**src/rtl/cpu_pkg.sv**
```systemverilog
// Shared types for the accumulator CPU:
// opcode and control-state encodings.
package cpu_pkg;

  localparam int AW = 6;
  localparam int DW = 8;

  typedef enum logic [3:0] {
    OP_NOP  = 4'h0,
    OP_LDI  = 4'h1,
    OP_LDA  = 4'h2,
    OP_STA  = 4'h3,
    OP_ADD  = 4'h4,
    OP_SUB  = 4'h5,
    OP_AND  = 4'h6,
    OP_OR   = 4'h7,
    OP_XOR  = 4'h8,
    OP_JMP  = 4'h9,
    OP_JZ   = 4'hA,
    OP_JNZ  = 4'hB,
    OP_ADDI = 4'hC,
    OP_HLT  = 4'hF
  } opcode_t;

  typedef enum logic [2:0] {
    S_FETCH,
    S_OPWAIT,
    S_ARG,
    S_ARGWAIT,
    S_EXEC,
    S_MEMWAIT,
    S_HALT
  } state_t;

endpackage

```
**src/rtl/cpu_alu.sv**
```systemverilog
// Accumulator ALU: combines ACC with an
// immediate or memory operand, modulo 256.
module cpu_alu
  import cpu_pkg::*;
(
  input  opcode_t         op,
  input  logic [DW-1:0]   a,
  input  logic [DW-1:0]   b,
  output logic [DW-1:0]   result,
  output logic            zero
);

  always_comb begin
    result = a;
    unique case (op)
      OP_LDI,
      OP_LDA:  result = b;
      OP_ADD,
      OP_ADDI: result = a + b;
      OP_SUB:  result = a - b;
      OP_AND:  result = a & b;
      OP_OR:   result = a | b;
      OP_XOR:  result = a ^ b;
      default: result = a;
    endcase
  end

  assign zero = (result == '0);

endmodule

```
**src/rtl/cpu.sv**
```systemverilog
// Two-byte-instruction accumulator CPU on a
// registered single-port 64x8 memory bus.
module cpu
  import cpu_pkg::*;
(
  input  logic          clk,
  input  logic          reset,
  output logic          rw,
  output logic [AW-1:0] addr,
  input  logic [DW-1:0] data_in,
  output logic [DW-1:0] data_out
);

  state_t        state;
  opcode_t       ir;
  logic [DW-1:0] acc;
  logic [DW-1:0] opr;
  logic [AW-1:0] pc;
  logic          z;

  logic [DW-1:0] alu_b;
  logic [DW-1:0] alu_y;
  logic          alu_z;
  logic          is_rd;
  logic          is_st;

  assign is_rd = ir inside {OP_LDA, OP_ADD,
                            OP_SUB, OP_AND,
                            OP_OR, OP_XOR};
  assign is_st = (ir == OP_STA);

  // Memory operand only arrives in MEMWAIT
  assign alu_b = (state == S_MEMWAIT)
               ? data_in : opr;

  cpu_alu u_alu (
    .op     (ir),
    .a      (acc),
    .b      (alu_b),
    .result (alu_y),
    .zero   (alu_z)
  );

  always_ff @(posedge clk or posedge reset) begin
    if (reset) begin
      state <= S_FETCH;
      ir    <= OP_NOP;
      acc   <= '0;
      opr   <= '0;
      pc    <= '0;
      z     <= 1'b0;
    end else begin
      unique case (state)
        S_FETCH: state <= S_OPWAIT;
        S_OPWAIT: begin
          ir    <= opcode_t'(data_in[3:0]);
          pc    <= pc + 6'd1;
          state <= S_ARG;
        end
        S_ARG: state <= S_ARGWAIT;
        S_ARGWAIT: begin
          opr   <= data_in;
          pc    <= pc + 6'd1;
          state <= S_EXEC;
        end
        S_EXEC: begin
          state <= S_FETCH;
          if (ir == OP_LDI || ir == OP_ADDI) begin
            acc <= alu_y;
            z   <= alu_z;
          end
          if (ir == OP_JMP ||
              (ir == OP_JZ && z) ||
              (ir == OP_JNZ && !z))
            pc <= opr[AW-1:0];
          if (is_rd)
            state <= S_MEMWAIT;
          if (ir == OP_HLT)
            state <= S_HALT;
        end
        S_MEMWAIT: begin
          acc   <= alu_y;
          z     <= alu_z;
          state <= S_FETCH;
        end
        S_HALT: state <= S_HALT;
        default: state <= S_FETCH;
      endcase
    end
  end

  always_comb begin
    rw   = 1'b1;
    addr = pc;
    if (state == S_EXEC && (is_rd || is_st))
      addr = opr[AW-1:0];
    if (state == S_EXEC && is_st)
      rw = 1'b0;
  end

  assign data_out = acc;

endmodule

```
**config.mk**
```make
export PLATFORM = asap7
export DESIGN_NAME = cpu
export DESIGN_NICKNAME = d
export VERILOG_FILES = /design/src/rtl/cpu_pkg.sv /design/src/rtl/cpu_alu.sv /design/src/rtl/cpu.sv
export SDC_FILE = /design/constraint.sdc
export NUM_CORES = 1
export LEC_CHECK = 0
export ABC_AREA = 1
export BUFFER_PORTS_ARGS = -buffer_cell BUFx2_ASAP7_75t_R
export CAP_MARGIN = 20
export CORE_AREA = 2 2 11.5 11.7
export CORNER = TC
export CTS_CLUSTER_DIAMETER = 50
export CTS_CLUSTER_SIZE = 12
export DETAILED_ROUTE_END_ITERATION = 8
export DIE_AREA = 0 0 13.5 13.7
export PLACE_DENSITY = 0.76
export SLEW_MARGIN = 30
export SYNTH_ARGS = -nofsm -noshare
export SYNTH_HDL_FRONTEND = slang
export SYNTH_HIERARCHICAL = 1
export SYNTH_MINIMUM_KEEP_SIZE = 0
export SYNTH_SLANG_ARGS = --single-unit
```
**constraint.sdc**
```tcl
# times in ps, capacitances in fF
create_clock -name clk -period 1060 [get_ports clk]
set_clock_uncertainty 20 [all_clocks]
set_input_delay 106 -clock clk [delete_from_list [all_inputs] [get_ports clk]]
set_output_delay 106 -clock clk [all_outputs]
set_load 0.5 [all_outputs]
```
**asap7_excerpts/config.mk**
```make
# Excerpt of asap7/config.mk
# The design's config.mk overrides what is set with ?=.
export DONT_USE_CELLS          = *x1p*_ASAP7* *xp*_ASAP7*
export DONT_USE_CELLS          += SDF* ICG*
export IO_PLACER_H             ?= M4
export IO_PLACER_V             ?= M5
export PLACE_DENSITY ?= 0.60
export MIN_ROUTING_LAYER       ?= M2
export MIN_CLK_ROUTING_LAYER   ?= M4
export MAX_ROUTING_LAYER       ?= M7
```
**asap7_excerpts/tech.lef**
```lef
# Excerpt of asap7/lef/asap7_tech_1x_201209.lef
LAYER M1
  TYPE ROUTING ;
  DIRECTION VERTICAL ;
  PITCH 0.036 ;
  WIDTH 0.018 ;
END M1
LAYER M2
  TYPE ROUTING ;
  DIRECTION HORIZONTAL ;
  WIDTH 0.018 ;
  PITCH 0.045 0.036 ;
END M2
LAYER M3
  TYPE ROUTING ;
  DIRECTION VERTICAL ;
  PITCH 0.036 ;
  WIDTH 0.018 ;
END M3
LAYER M4
  TYPE ROUTING ;
  DIRECTION HORIZONTAL ;
  PITCH 0.048 ;
  WIDTH 0.024 ;
END M4
LAYER M5
  TYPE ROUTING ;
  DIRECTION VERTICAL ;
  PITCH 0.048 ;
  WIDTH 0.024 ;
END M5
LAYER M6
  TYPE ROUTING ;
  DIRECTION HORIZONTAL ;
  PITCH 0.064 ;
  WIDTH 0.032 ;
END M6
LAYER M7
  TYPE ROUTING ;
  DIRECTION VERTICAL ;
  PITCH 0.064 ;
  WIDTH 0.032 ;
  TYPE ROUTING ;
  DIRECTION VERTICAL ;
END M7
# Excerpt of asap7/lef/asap7sc7p5t_28_R_1x_220121a.lef
SITE asap7sc7p5t
  CLASS CORE ;
  SIZE 0.054 BY 0.270 ;
END asap7sc7p5t
```
**asap7_excerpts/setRC.tcl**
```tcl
# Excerpt of asap7/setRC.tcl
# kohm/um and fF/um, for estimates until the routed wires are extracted.
set_layer_rc -layer M2 -resistance 4.62311E-02 -capacitance 1.84542E-01
set_layer_rc -layer M3 -resistance 3.63251E-02 -capacitance 1.53955E-01
set_layer_rc -layer M4 -resistance 2.03083E-02 -capacitance 1.89434E-01
set_layer_rc -layer M5 -resistance 1.93005E-02 -capacitance 1.71593E-01
set_layer_rc -layer M6 -resistance 1.18619E-02 -capacitance 1.76146E-01
set_layer_rc -layer M7 -resistance 1.25311E-02 -capacitance 1.47030E-01
set_wire_rc -signal -resistance 3.23151E-02 -capacitance 1.73323E-01
set_wire_rc -clock -resistance 5.13971E-02 -capacitance 1.44549E-01
```
**asap7_excerpts/cells.lib**
```liberty
/* An excerpt, not the whole library; the values are those that the flow read. It holds, for a
   selection of cell families, the type with the most total area after synthesis (run 1). It also
   covers part of the worst setup path after layout (run 1). Some of that path's arcs have their
   delay table, with only the index points near the path's slews and loads. Where several tables fit
   an arc's edges, the slowest sets its delay; tables that set no delay on this path are left out.
   All files have the units and conditions of the first. Everything else is left out. */
/* asap7/lib/NLDM/asap7sc7p5t_AO_RVT_TT_nldm_211120.lib.gz */
library (asap7sc7p5t_AO_RVT_TT_nldm_211120) {
  delay_model : table_lookup;
  capacitive_load_unit (1,ff);
  leakage_power_unit : "1pW";
  time_unit : "1ps";
  voltage_unit : "1V";
  input_threshold_pct_fall : 50;
  input_threshold_pct_rise : 50;
  nom_temperature : 25;
  nom_voltage : 0.7;
  output_threshold_pct_fall : 50;
  output_threshold_pct_rise : 50;
  slew_lower_threshold_pct_fall : 10;
  slew_lower_threshold_pct_rise : 10;
  slew_upper_threshold_pct_fall : 90;
  slew_upper_threshold_pct_rise : 90;
  operating_conditions (PVT_0P7V_25C) {
    process : 1;
    temperature : 25;
    voltage : 0.7;
  }
  cell (AOI21x1_ASAP7_75t_R) {
    area : 0.11664;
    leakage_power () {
      value : 126.959;
    }
    pin (Y) {
      direction : output;
      function : "(!A1 * !B) + (!A2 * !B)";
    }
    pin (A1) {
      direction : input;
      capacitance : 1.11252;
      rise_capacitance : 1.09883;
      fall_capacitance : 1.11252;
    }
    pin (A2) {
      direction : input;
      capacitance : 0.963289;
      rise_capacitance : 0.963289;
      fall_capacitance : 0.962465;
    }
    pin (B) {
      direction : input;
      capacitance : 1.13437;
      rise_capacitance : 1.13437;
      fall_capacitance : 1.1324;
    }
  }
}
/* asap7/lib/NLDM/asap7sc7p5t_INVBUF_RVT_TT_nldm_220122.lib.gz */
library (asap7sc7p5t_INVBUF_RVT_TT_nldm_211120) {
  lu_table_template (delay_template_7x7_x1) {
    variable_1 : input_net_transition;
    variable_2 : total_output_net_capacitance;
  }
  cell (INVx2_ASAP7_75t_R) {
    area : 0.05832;
    pin (Y) {
      direction : output;
      function : "!A";
      timing () {
        related_pin : "A";
        timing_sense : negative_unate;
        timing_type : combinational;
        cell_rise (delay_template_7x7_x1) {
          index_1 ("40, 80");
          index_2 ("1.44, 2.88");
          values ( \
            "14.8689, 20.0835", \
            "20.0249, 27.2426" \
          );
        }
      }
    }
    pin (A) {
      direction : input;
      capacitance : 1.19281;
      rise_capacitance : 1.19281;
      fall_capacitance : 1.19161;
    }
  }
}
/* asap7/lib/NLDM/asap7sc7p5t_OA_RVT_TT_nldm_211120.lib.gz */
library (asap7sc7p5t_OA_RVT_TT_nldm_211120) {
  cell (OAI21x1_ASAP7_75t_R) {
    area : 0.11664;
    leakage_power () {
      value : 140.085;
    }
    pin (Y) {
      direction : output;
      function : "(!A1 * !A2) + (!B)";
    }
    pin (A1) {
      direction : input;
      capacitance : 1.1124;
      rise_capacitance : 1.1124;
      fall_capacitance : 1.09705;
    }
    pin (A2) {
      direction : input;
      capacitance : 0.952497;
      rise_capacitance : 0.952497;
      fall_capacitance : 0.952422;
    }
    pin (B) {
      direction : input;
      capacitance : 1.25069;
      rise_capacitance : 1.24855;
      fall_capacitance : 1.25069;
    }
  }
}
/* asap7/lib/NLDM/asap7sc7p5t_SEQ_RVT_TT_nldm_220123.lib */
library (asap7sc7p5t_SEQ_RVT_TT_nldm_220123) {
  cell (DFFASRHQNx1_ASAP7_75t_R) {
    area : 0.37908;
    leakage_power () {
      value : 288.555;
    }
    pin (QN) {
      direction : output;
      function : "IQN";
    }
    pin (CLK) {
      direction : input;
      capacitance : 0.462899;
      rise_capacitance : 0.462899;
      fall_capacitance : 0.461096;
    }
    pin (D) {
      direction : input;
      capacitance : 0.561679;
      rise_capacitance : 0.561679;
      fall_capacitance : 0.558755;
    }
    pin (RESETN) {
      direction : input;
      capacitance : 0.73979;
      rise_capacitance : 0.73979;
      fall_capacitance : 0.737324;
    }
    pin (SETN) {
      direction : input;
      capacitance : 1.07945;
      rise_capacitance : 1.07724;
      fall_capacitance : 1.07945;
    }
    ff (IQN,IQNN) {
      clear : "!SETN";
      clocked_on : "CLK";
      next_state : "!D";
      preset : "!RESETN";
    }
  }
}
/* asap7/lib/NLDM/asap7sc7p5t_SIMPLE_RVT_TT_nldm_211120.lib.gz */
library (asap7sc7p5t_SIMPLE_RVT_TT_nldm_211120) {
  lu_table_template (delay_template_7x7_x1) {
    variable_1 : input_net_transition;
    variable_2 : total_output_net_capacitance;
  }
  cell (AND3x1_ASAP7_75t_R) {
    area : 0.08748;
    pin (Y) {
      direction : output;
      function : "(A * B * C)";
      timing () {
        related_pin : "B";
        timing_sense : positive_unate;
        timing_type : combinational;
        cell_rise (delay_template_7x7_x1) {
          index_1 ("10, 20");
          index_2 ("5.76, 11.52, 23.04");
          values ( \
            "46.1185, 68.9829, 114.424", \
            "48.3377, 71.2109, 116.645" \
          );
        }
      }
    }
    pin (A) {
      direction : input;
      capacitance : 0.589755;
      rise_capacitance : 0.589102;
      fall_capacitance : 0.589755;
    }
    pin (B) {
      direction : input;
      capacitance : 0.553015;
      rise_capacitance : 0.553015;
      fall_capacitance : 0.541101;
    }
    pin (C) {
      direction : input;
      capacitance : 0.55229;
      rise_capacitance : 0.55229;
      fall_capacitance : 0.539277;
    }
  }
  cell (NAND2x1_ASAP7_75t_R) {
    area : 0.08748;
    leakage_power () {
      value : 91.2355;
    }
    pin (Y) {
      direction : output;
      function : "(!A) + (!B)";
      timing () {
        related_pin : "B";
        timing_sense : negative_unate;
        timing_type : combinational;
        cell_rise (delay_template_7x7_x1) {
          index_1 ("5, 10, 20, 40");
          index_2 ("0.72, 1.44, 2.88");
          values ( \
            "8.419, 11.4826, 17.3441", \
            "10.162, 13.1686, 19.0423", \
            "13.3084, 16.7799, 22.6515", \
            "17.7759, 22.5123, 29.8862" \
          );
        }
      }
    }
    pin (A) {
      direction : input;
      capacitance : 0.990183;
      rise_capacitance : 0.990183;
      fall_capacitance : 0.953971;
    }
    pin (B) {
      direction : input;
      capacitance : 0.990331;
      rise_capacitance : 0.988843;
      fall_capacitance : 0.990331;
    }
  }
  cell (NOR2x1_ASAP7_75t_R) {
    area : 0.08748;
    leakage_power () {
      value : 82.0628;
    }
    pin (Y) {
      direction : output;
      function : "(!A * !B)";
    }
    pin (A) {
      direction : input;
      capacitance : 1.00136;
      rise_capacitance : 0.963743;
      fall_capacitance : 1.00136;
    }
    pin (B) {
      direction : input;
      capacitance : 1.01718;
      rise_capacitance : 1.01718;
      fall_capacitance : 1.01471;
    }
  }
  cell (XNOR2x1_ASAP7_75t_R) {
    area : 0.17496;
    pin (Y) {
      direction : output;
      function : "(A * B) + (!A * !B)";
      timing () {
        related_pin : "B";
        timing_sense : positive_unate;
        timing_type : combinational;
        when : "A";
        cell_rise (delay_template_7x7_x1) {
          index_1 ("20, 40");
          index_2 ("0.72, 1.44");
          values ( \
            "22.8288, 24.8575", \
            "26.5616, 28.6793" \
          );
        }
      }
    }
    pin (A) {
      direction : input;
      capacitance : 1.51956;
      rise_capacitance : 1.48636;
      fall_capacitance : 1.51956;
    }
    pin (B) {
      direction : input;
      capacitance : 1.51635;
      rise_capacitance : 1.50544;
      fall_capacitance : 1.51635;
    }
  }
}
```
Use of the excerpt's cells after synthesis (run 1)
- instances and area (cell ; number ; area of all instances (µm²)):
    DFFASRHQNx1 ; 30 ; 11.372
    AOI21x1 ; 43 ; 5.016
    NAND2x1 ; 56 ; 4.899
    OAI21x1 ; 42 ; 4.899
    NOR2x1 ; 50 ; 4.374
    AND3x1 ; 13 ; 1.137
    INVx2 ; 7 ; 0.408
    XNOR2x1 ; 1 ; 0.175
    other types (24) ; 193 ; 17.627
    total ; 435 ; 49.907

Worst setup path after layout (run 1), arc by arc
Loads are pin plus wire capacitance. Wire resistance can move a delay away from a plain table lookup.
- kind: register to register
- launch clock arrival: 49.8 ps
- arcs (cell ; pins ; edge in and out ; input wire delay (ps) ; slew at the input (ps) ; fanout ; load (fF) ; arc delay (ps) ; output arrival (ps)):
    DFFASRHQNx1 ; CLK -> QN ; rise -> fall ; 0.0 ; 29.6 ; 4 ; 5.78 ; 88.4 ; 138.1
    INVx2 ; A -> Y ; fall -> rise ; 0.3 ; 57.8 ; 2 ; 1.27 ; 16.4 ; 154.9
    AND3x1 ; B -> Y ; rise -> rise ; 0.1 ; 18.5 ; 17 ; 15.38 ; 85.2 ; 240.1
    AO21x1 ; A2 -> Y ; rise -> rise ; 1.5 ; 145.9 ; 6 ; 7.33 ; 63.9 ; 305.5
    NOR2x2 ; A -> Y ; rise -> fall ; 0.5 ; 71.8 ; 4 ; 4.73 ; 32.7 ; 338.7
    NAND2x2 ; A -> Y ; fall -> rise ; 0.3 ; 35.6 ; 5 ; 6.94 ; 32.6 ; 371.5
    INVx1 ; A -> Y ; rise -> fall ; 0.6 ; 41.6 ; 2 ; 2.19 ; 21.5 ; 393.6
    OAI21x1 ; A2 -> Y ; fall -> rise ; 0.1 ; 24.9 ; 1 ; 1.21 ; 17.2 ; 410.9
    AOI21x1 ; A1 -> Y ; rise -> fall ; 0.1 ; 25.6 ; 3 ; 4.74 ; 25.9 ; 437.0
    NOR2x2 ; A -> Y ; fall -> rise ; 0.9 ; 37.5 ; 4 ; 4.22 ; 22.8 ; 460.7
    NAND2x1 ; B -> Y ; rise -> fall ; 0.4 ; 27.9 ; 2 ; 2.48 ; 18.4 ; 479.4
    OAI21x1 ; A1 -> Y ; fall -> rise ; 0.2 ; 22.9 ; 2 ; 2.68 ; 23.8 ; 503.4
    XNOR2x1 ; B -> Y ; rise -> rise ; 0.2 ; 34.5 ; 1 ; 1.26 ; 27.1 ; 530.7
    OAI21x1 ; A2 -> Y ; rise -> fall ; 0.1 ; 23.3 ; 1 ; 1.12 ; 13.0 ; 543.8
    NAND2x1 ; B -> Y ; fall -> rise ; 0.1 ; 18.1 ; 2 ; 2.06 ; 18.5 ; 562.4
    OAI21x1 ; B -> Y ; rise -> fall ; 0.1 ; 25.8 ; 1 ; 2.25 ; 18.9 ; 581.4
    NOR2x2 ; B -> Y ; fall -> rise ; 0.2 ; 22.5 ; 1 ; 1.00 ; 11.7 ; 593.3
    NOR2x1 ; A -> Y ; rise -> fall ; 0.1 ; 13.1 ; 1 ; 1.18 ; 13.1 ; 606.5
    AOI21x1 ; B -> Y ; fall -> rise ; 0.1 ; 14.6 ; 1 ; 0.75 ; 13.3 ; 619.9
- data arrival time: 619.9 ps
- required time: 1073.0 ps
- slack: 453.1 ps

==> results of run 1 <==
==> stage by stage <==
step	cell area (um2)	util
after floorplan	51.2	-
after global placement	54.0	0.608
after detailed placement	54.3	0.612
after CTS	54.9	0.618
after global routing	54.9	0.618
final	54.9	0.618
==> worst max path at each step <==
stage / from / end / slack, ps / depth (start not counted)
after CTS: state[2] / z / 454 / 19
after global routing: state[2] / z / 424 / 19
after detailed placement: state[2] / z / 453 / 19
after floorplan: state[2] / z / 500 / 21
after global placement: state[2] / z / 461 / 19
final: state[2] / z / 453 / 18
==> metal layers <==
metal  GRT usage  up-vias  wire [um]
M7             0        -          0
M6             0        0          0
M5        0.0130        0         19
M4        0.0183       22         65
M3         0.136      130        505
M2         0.141     2029        361
M1             -     1474          -
==> Yosys cell counts <==
master       count
AND2x2          11
OA21x2          11
AO221x1          2
NAND2x1         56
NOR3x1           4
XOR2x2           6
BUFx6f           4
INVx8            1
NAND2x2          6
TIEHIx1          1
BUFx2            3
NOR2x1          50
AOI211x1         1
OR3x1            3
OR4x1            1
AND2x4           1
INVx2            7
INVx1           68
AOI21x1         43
BUFx4f           2
OA211x2          2
NAND3x1         12
FAx1             1
AND3x1          13
OAI21x1         42
XNOR2x1          1
XNOR2x2          1
INVx4            2
AOI22x1          2
DFFASRHQNx1     30
AO21x1          36
NOR2x2          12
==> worst max-delay path, stage by stage (launching register included) <==
cell	delay [ps]
DFFASRHQNx1	88
INVx2	16
AND3x1	85
AO21x1	64
NOR2x2	33
NAND2x2	33
INVx1	22
OAI21x1	17
AOI21x1	26
NOR2x2	23
NAND2x1	18
OAI21x1	24
XNOR2x1	27
OAI21x1	13
NAND2x1	19
OAI21x1	19
NOR2x2	12
NOR2x1	13
AOI21x1	13
==> registers in the layout, summed over array words and instances, names as in the netlist <==
signal	count
ir	4
state	3
pc	6
opr	8
data_out	8
z	1
==> area by class of cell <==
class                   instances  area [um2]
fillers                       523        33.9
multi-input cells             317        33.8
flip-flops and latches         30        11.4
inverters                      78        3.70
repair buffers                 27        2.13
well taps                      70        2.04
tie cells                      30        1.31
clock buffers                   7       0.510
clock inverters                 1      0.0729
==> cell usage in the layout, fill, tap and decap left out, types with 3 or more instances in the layout <==
cell	n
INVx1	68
NAND2x1	56
NOR2x1	50
AOI21x1	43
OAI21x1	42
AO21x1	36
BUFx2	31
DFFASRHQNx1	30
TIEHIx1	30
AND3x1	13
NOR2x2	12
NAND3x1	12
AND2x2	11
OA21x2	11
INVx2	7
NAND2x2	6
XOR2x2	6
NOR3x1	4
OR3x1	3
==> cell families after synthesis <==
kind of cell / Yosys count / share of synthesized area
other: 1 / 0.000876
adders and majority gates: 1 / 0.00409
buffers and inverters: 87 / 0.0949
xor gates and xnor gates: 8 / 0.0260
AOI/OAI and AO/OA: 139 / 0.304
and+or+nand+nor: 169 / 0.342
DFF: 30 / 0.228
==> flow_metrics.py, run 1 <==
metrics = {
    "job": {
        "cap_violations": 0,
    },
    "finish": {
        "insertedDiodeCount": 0,
        "nets": 500,
        "layout.cells.non_filler": 560,
        "drive_gt1_frac": 0.194,
        "synthToLayoutAreaGrowth_pct": 9.99,
    },
    "setup_path": {
        "crit_path_start_kind": "register",
        "regToRegSetupSlack_ps": 453,
        "reg2reg_depth": 18,
        "r2r-end": "z",
        "cp_max_fo": 17,
        "critPathKind": "register to register",
        "reg2reg_from": "state[2]",
        "crit_required_ps": 1073,
        "end_kind": "register",
        "arrival_ps": 620,
    },
    "min_path": {
        "hp-start": "data_out[0]",
        "hold_path_depth": 1,
        "hold_path_class": "register to register",
        "hold_end": "data_out[0]",
    },
    "synthesis": {
        "synth.area.top_cells": "DFFASRHQNx1, AOI21x1, NAND2x1",
        "synth-seq-area-share": 0.228,
        "netlist_area_um2": 49.9,
        "ys_ff_latch": 30,
        "synth.top_cell.area_share": 0.228,
        "ys.warnings.count": 33,
        "synth_top_area_cell": "DFFASRHQNx1",
        "avgSynthCellArea_um2": 0.115,
        "netlist_instances": 435,
        "yosysUniqueCellTypes": 32,
    },
    "placed_design": {
        "hpwl_um": 795,
        "dp_slack_ps": 453,
        "placement.io_buffers": 24,
        "gp_congestion": 0.587,
        "dp.cells": 552,
    },
    "sta": {
        "finalCritPeriodShare": 0.573,
        "period_needed_ps": 607,
        "tightest_slew_ps": 146,
        "hold_viol_final": 0,
        "holdWs_ps": 35.8,
        "setup_ws_ps": 453,
        "finalSetupViolations": 0,
        "fmax_mhz": 1650,
        "setup_tns_ps": 0,
        "timing.slew.headroom": 0.544,
        "slew_viol_final": 0,
        "rsz0062_at_grt": "no",
    },
    "clock_tree": {
        "cts_root_buffer": "BUFx2",
        "h-tree-depth": 2,
        "cts_hold_buf": 0,
        "cts_setup_buffers": 0,
        "cts.clk_slew.worst_paths_ps": 32,
        "cts_buffers": 5,
        "tritoncts": "done",
        "ctsLongestPathBuffers": 2,
        "clkLatencyLatePin_ps": 51,
        "cts_repair_resize_count": 0,
        "cts.sink_count": 30,
    },
    "global_routing": {
        "grt_usage": 0.0640,
        "grt_pass1_wl_um": 1600,
        "grt-ovfl-total": 0,
        "grt_pass1_vias": 3417,
        "grt_max_degree": 31,
    },
    "floorplanning": {
        "std_cell_rows": 35,
        "ios": 25,
        "start_util": 0.562,
        "die_h_um": 13.7,
        "dieArea_um2": 185,
        "die_x_um": 13.5,
        "core_area_um2": 88.8,
    },
    "drt": {
        "drc": 0,
        "vias": 3655,
        "antenna_left": 0,
        "post_drt_wl_per_cell_um": 1.70,
        "dr.pass1.iters": 2,
        "totalWireLength_um": 952,
        "viasPerCell": 6.53,
        "drtIter0Drc": 71,
    },
    "run_status": {
        "status": "finished clean",
    },
}
Power of run 1 is not shown: default switching activity piles up to over one toggle a cycle in this logic, so the estimate is an artifact.
==> run 2, diff against run 1 <==
CORE_AREA = 2 2 11.6 11.8   (was 2 2 11.5 11.7)
DIE_AREA = 0 0 13.6 13.8   (was 0 0 13.5 13.7)
PLACE_DENSITY = 0.78   (was 0.76)
clock period = 530 ps   (was 1060 ps; I/O delays follow)
==> flow_metrics.py, run 2 (synthesized netlist as in run 1, its figures left out) <==
metrics = {
    "clock_tree": {
        "tritoncts": "done",
        "h-tree-depth": 2,
        "clkLatencyLatePin_ps": 51,
        "cts.sink_count": 30,
        "cts.clk_slew.worst_paths_ps": 32,
        "ctsLongestPathBuffers": 2,
        "cts_buffers": 5,
        "cts_root_buffer": "BUFx2",
    },
    "sta": {
        "tightest_slew_ps": 141,
        "rsz0062_at_grt": "no",
        "setup_ws_ps": 21.9,
        "fmax_mhz": 1970,
        "hold_viol_final": 0,
        "timing.slew.headroom": 0.558,
        "period_needed_ps": 508,
        "finalSetupViolations": 0,
        "slew_viol_final": 0,
        "finalCritPeriodShare": 0.959,
    },
    "setup_path": {
        "critPathKind": "register to register",
        "cp_max_fo": 11,
        "regToRegSetupSlack_ps": 22,
        "crit_path_start_kind": "register",
        "path_cells": "INVx4 > AND3x2 > BUFx6f > AO21x1 > NOR2x1 > NAND2x2 > INVx1 > OAI21x1 > AOI21x1 > NOR2x2 > NAND2x1 > OAI21x1 > XNOR2x1 > OAI21x1 > NAND2x1 > OAI21x1 > NOR2x2 > NOR2x1 > AOI21x1",
        "crit_top_cell": "OAI21x1",
        "crit_slowest_cell": "DFFASRHQNx1",
        "crit_required_ps": 543,
        "reg2reg_depth": 19,
        "r2r-end": "z",
        "end_kind": "register",
        "max_stage_delay_ps": 79,
        "arrival_ps": 521,
        "reg2reg_from": "state[0]",
    },
    "min_path": {
        "hold_path_class": "input port to asynchronous set/reset pin",
    },
    "global_routing": {
        "grt_pass1_wl_um": 1630,
        "grt_usage": 0.0646,
        "grt_max_degree": 31,
        "grt-ovfl-total": 0,
        "grt_pass1_vias": 3522,
    },
    "job": {
        "cap_violations": 0,
    },
    "finish": {
        "layout.cells.non_filler": 587,
        "mostFrequentLayoutCells": "INVx1, NAND2x1, NOR2x1, AOI21x1, OAI21x1",
        "insertedDiodeCount": 0,
        "drive_gt1_frac": 0.246,
        "nets": 527,
        "design_area_um2": 57.6,
        "fin_util": 0.641,
        "mostFrequentLayoutCell": "INVx1",
        "synthToLayoutAreaGrowth_pct": 15.4,
    },
    "drt": {
        "post_drt_wl_per_cell_um": 1.68,
        "antenna_left": 0,
        "totalWireLength_um": 987,
        "vias": 3749,
        "drc": 0,
        "viasPerCell": 6.39,
        "dr.pass1.iters": 4,
        "drtIter0Drc": 87,
    },
    "placed_design": {
        "hpwl_um": 827,
        "dp_slack_ps": 10.3,
        "placed_area_um2": 56.1,
        "gp_congestion": 0.611,
        "placement.io_buffers": 24,
        "dp.cells": 571,
    },
    "floorplanning": {
        "die_x_um": 13.6,
        "core_area_um2": 89.8,
        "dieArea_um2": 188,
        "die_h_um": 13.8,
        "start_util": 0.556,
        "std_cell_rows": 35,
        "ios": 25,
    },
    "run_status": {
        "status": "finished clean",
    },
}
run 2: cell type report:
type	count	area [um2]
clock buffer	8	0.816
multi-input combinational	317	33.8
tie	30	1.31
sequential	30	11.4
tap	70	2.04
timing repair buffer	54	4.46
fill	521	32.2
inverter	78	3.73
run 2: critical path, delay by kind of cell (launching register included):
family                    cells  cell delay [ps]
AOI/OAI and AO/OA             7              132
xor gates and xnor gates      1               26
buffers and inverters         3               62
DFF                           1               79
and+or+nand+nor               8              166
run 2: routing by layer:
layer | track usage | vias up | routed length, um
M3 | 0.142 | 152 | 528
M2 | 0.137 | 2043 | 360
M6 | 0 | 0 | 0
M1 | - | 1526 | -
M4 | 0.0145 | 28 | 60
M7 | 0 | - | 0
M5 | 0.0179 | 0 | 37
run 2: worst max path at each step:
stage | from | end | slack (ps) | cells after the start
finish | state[0] | z | 22 | 19
global route | state[0] | z | 0.3 | 20
CTS | state[0] | z | 7 | 18
detailed placement | state[0] | z | 10 | 18
global placement | state[0] | z | 13 | 18
floorplan | state[2] | z | -3 | 22
run 2: per-stage QoR:
stage | setup TNS (ps) | hold WS [ps]
after floorplan | -2.98 | 36.0
after global placement | 0 | 37.3
after detailed placement | 0 | 37.7
after CTS | 0 | 0.888
after global routing | 0 | 5.61
final | 0 | 8.86
run 2: timing repair:
action                     in CTS  in global routing
setup endpoints to repair       0                  2
hold buffers                    3                  3
setup buffers                   0                  2
hold endpoints to repair        3                  3
gates resized for setup         0                  1
Power of run 2 is left out for the same reason.
==> run 3, diff against run 2 <==
CORE_AREA = 2 2 10 18.1   (was 2 2 11.6 11.8)
DIE_AREA = 0 0 12 20.1   (was 0 0 13.6 13.8)
PLACE_DENSITY = not set   (was 0.78)
PLACE_DENSITY_LB_ADDON = 0.15   (was not set)
==> flow_metrics.py, run 3 (synthesized netlist as in run 1, its figures left out) <==
metrics = {
    "setup_path": {
        "max_stage_delay_ps": 74,
        "critPathKind": "register to register",
        "cpLargestDelayFamily": "simple AND/OR/NAND/NOR gates",
        "crit_slowest_cell": "DFFASRHQNx1",
        "critical_path_buf_inv_count": 3,
        "cp_max_fo": 10,
        "end_kind": "register",
        "arrival_ps": 527,
        "crit_required_ps": 548,
        "crit_top_cell": "OAI21x1",
        "crit_path_start_kind": "register",
        "path_cells": "INVx4 > AND3x2 > BUFx6f > AO21x1 > NOR2x1 > NAND2x2 > INVx1 > OAI21x1 > AOI21x1 > NOR2x2 > NAND2x1 > OAI21x1 > XNOR2x1 > OAI21x1 > NAND2x1 > OAI21x1 > NOR2x2 > NOR2x1 > AOI21x1",
    },
    "clock_tree": {
        "h-tree-depth": 2,
        "tritoncts": "done",
        "cts.sink_count": 30,
        "cts_root_buffer": "BUFx4",
        "ctsLongestPathBuffers": 2,
        "cts.clk_slew.worst_paths_ps": 22,
        "cts_buffers": 5,
        "clkLatencyLatePin_ps": 55,
    },
    "floorplanning": {
        "dieArea_um2": 241,
        "die_x_um": 12,
        "die_h_um": 20.1,
        "start_util": 0.395,
        "ios": 25,
        "core_area_um2": 126,
        "std_cell_rows": 59,
    },
    "min_path": {
        "hold_path_class": "input port to asynchronous set/reset pin",
    },
    "global_routing": {
        "grt_max_degree": 31,
        "grt-ovfl-total": 0,
        "grt_pass1_vias": 3582,
        "grt_pass1_wl_um": 1740,
        "grt_usage": 0.0543,
    },
    "drt": {
        "vias": 3764,
        "totalWireLength_um": 1060,
        "antenna_left": 0,
        "drtIter0Drc": 29,
        "dr.pass1.iters": 2,
        "post_drt_wl_per_cell_um": 1.66,
        "drc": 0,
        "viasPerCell": 5.88,
    },
    "placed_design": {
        "gp_congestion": 0.578,
        "placement.io_buffers": 24,
        "dp.cells": 625,
        "dp_slack_ps": -0.119,
        "hpwl_um": 873,
    },
    "job": {
        "cap_violations": 0,
    },
    "run_status": {
        "status": "finished clean",
    },
    "finish": {
        "mostFrequentLayoutCells": "INVx1, NAND2x1, NOR2x1, AOI21x1, OAI21x1",
        "synthToLayoutAreaGrowth_pct": 19.0,
        "layout.cells.non_filler": 640,
        "nets": 532,
        "fin_util": 0.470,
        "insertedDiodeCount": 0,
        "drive_gt1_frac": 0.251,
        "mostFrequentLayoutCell": "INVx1",
    },
    "sta": {
        "finalSetupViolations": 0,
        "tightest_slew_ps": 115,
        "slew_viol_final": 0,
        "timing.slew.headroom": 0.641,
        "period_needed_ps": 509,
        "finalCritPeriodShare": 0.960,
        "fmax_mhz": 1960,
        "hold_viol_final": 0,
        "setup_ws_ps": 21.0,
    },
}
==> run 3: cell count changes in the layout (fill, tap and decap cells not counted) <==
cell    delta
BUFx10     -1
BUFx2      -6
BUFx3      +5
BUFx4      +5
INVx1      +1
INVx2      -1
INVx3      +2
==> run 3: per-stage QoR <==
stage	instance area (um2)	TNS [ps]	hold slack, ps
2_1_floorplan	51.5	-2.98	36.0
3_3_place_gp	57.8	0	37.2
3_5_place_dp	58.0	-0.119	38.0
4_1_cts	59.2	0	1.30
5_1_grt	59.4	-0.278	7.18
6_report	59.4	0	10.3
==> run 3: cell type report <==
| cell class | instances | area, um2 |
|---|---|---|
| Clock inverter | 2 | 0.146 |
| Fill cell | 750 | 67.0 |
| Clock buffer | 6 | 0.685 |
| Multi-Input combinational cell | 317 | 33.8 |
| Tap cell | 118 | 3.44 |
| Inverter | 78 | 3.72 |
| Sequential cell | 30 | 11.4 |
| Tie cell | 30 | 1.31 |
| Timing Repair Buffer | 59 | 4.90 |
==> run 3: repair_timing <==
item / in CTS / in global routing
setup buffers: 0 / 1
setup endpoints to repair: 0 / 2
hold buffers: 5 / 1
endpoints found under the hold margin: 5 / 1
resized for setup: 0 / 1
==> run 3: worst min-delay path: cells and delay by family <==
kind | cells | cell delay, ps
buffers and inverters | 3 | 68
==> run 3: path summary, 6_finish.rpt <==
kind	startpoint	end	slack, ps	cells after the start
hold / removal	reset	ir[0]	10	3
hold reg to reg	data_out[2]	data_out[2]	37	1
min in group clk	data_in[4]	opr[4]	10	3
setup / recovery	state[0]	z	21	19
max in group asynchronous	reset	pc[2]	453	3
setup reg to reg	state[0]	z	21	19
==> run 3: per-layer routing <==
| metal | up-vias | wire, um | GRT usage |
|---|---|---|---|
| M7 | - | 0 | 0 |
| M6 | 0 | 0 | 0 |
| M5 | 0 | 15 | 0.0108 |
| M4 | 17 | 60 | 0.0129 |
| M3 | 106 | 557 | 0.119 |
| M2 | 2105 | 430 | 0.119 |
| M1 | 1536 | - | - |
Power of run 3 is left out for the same reason.
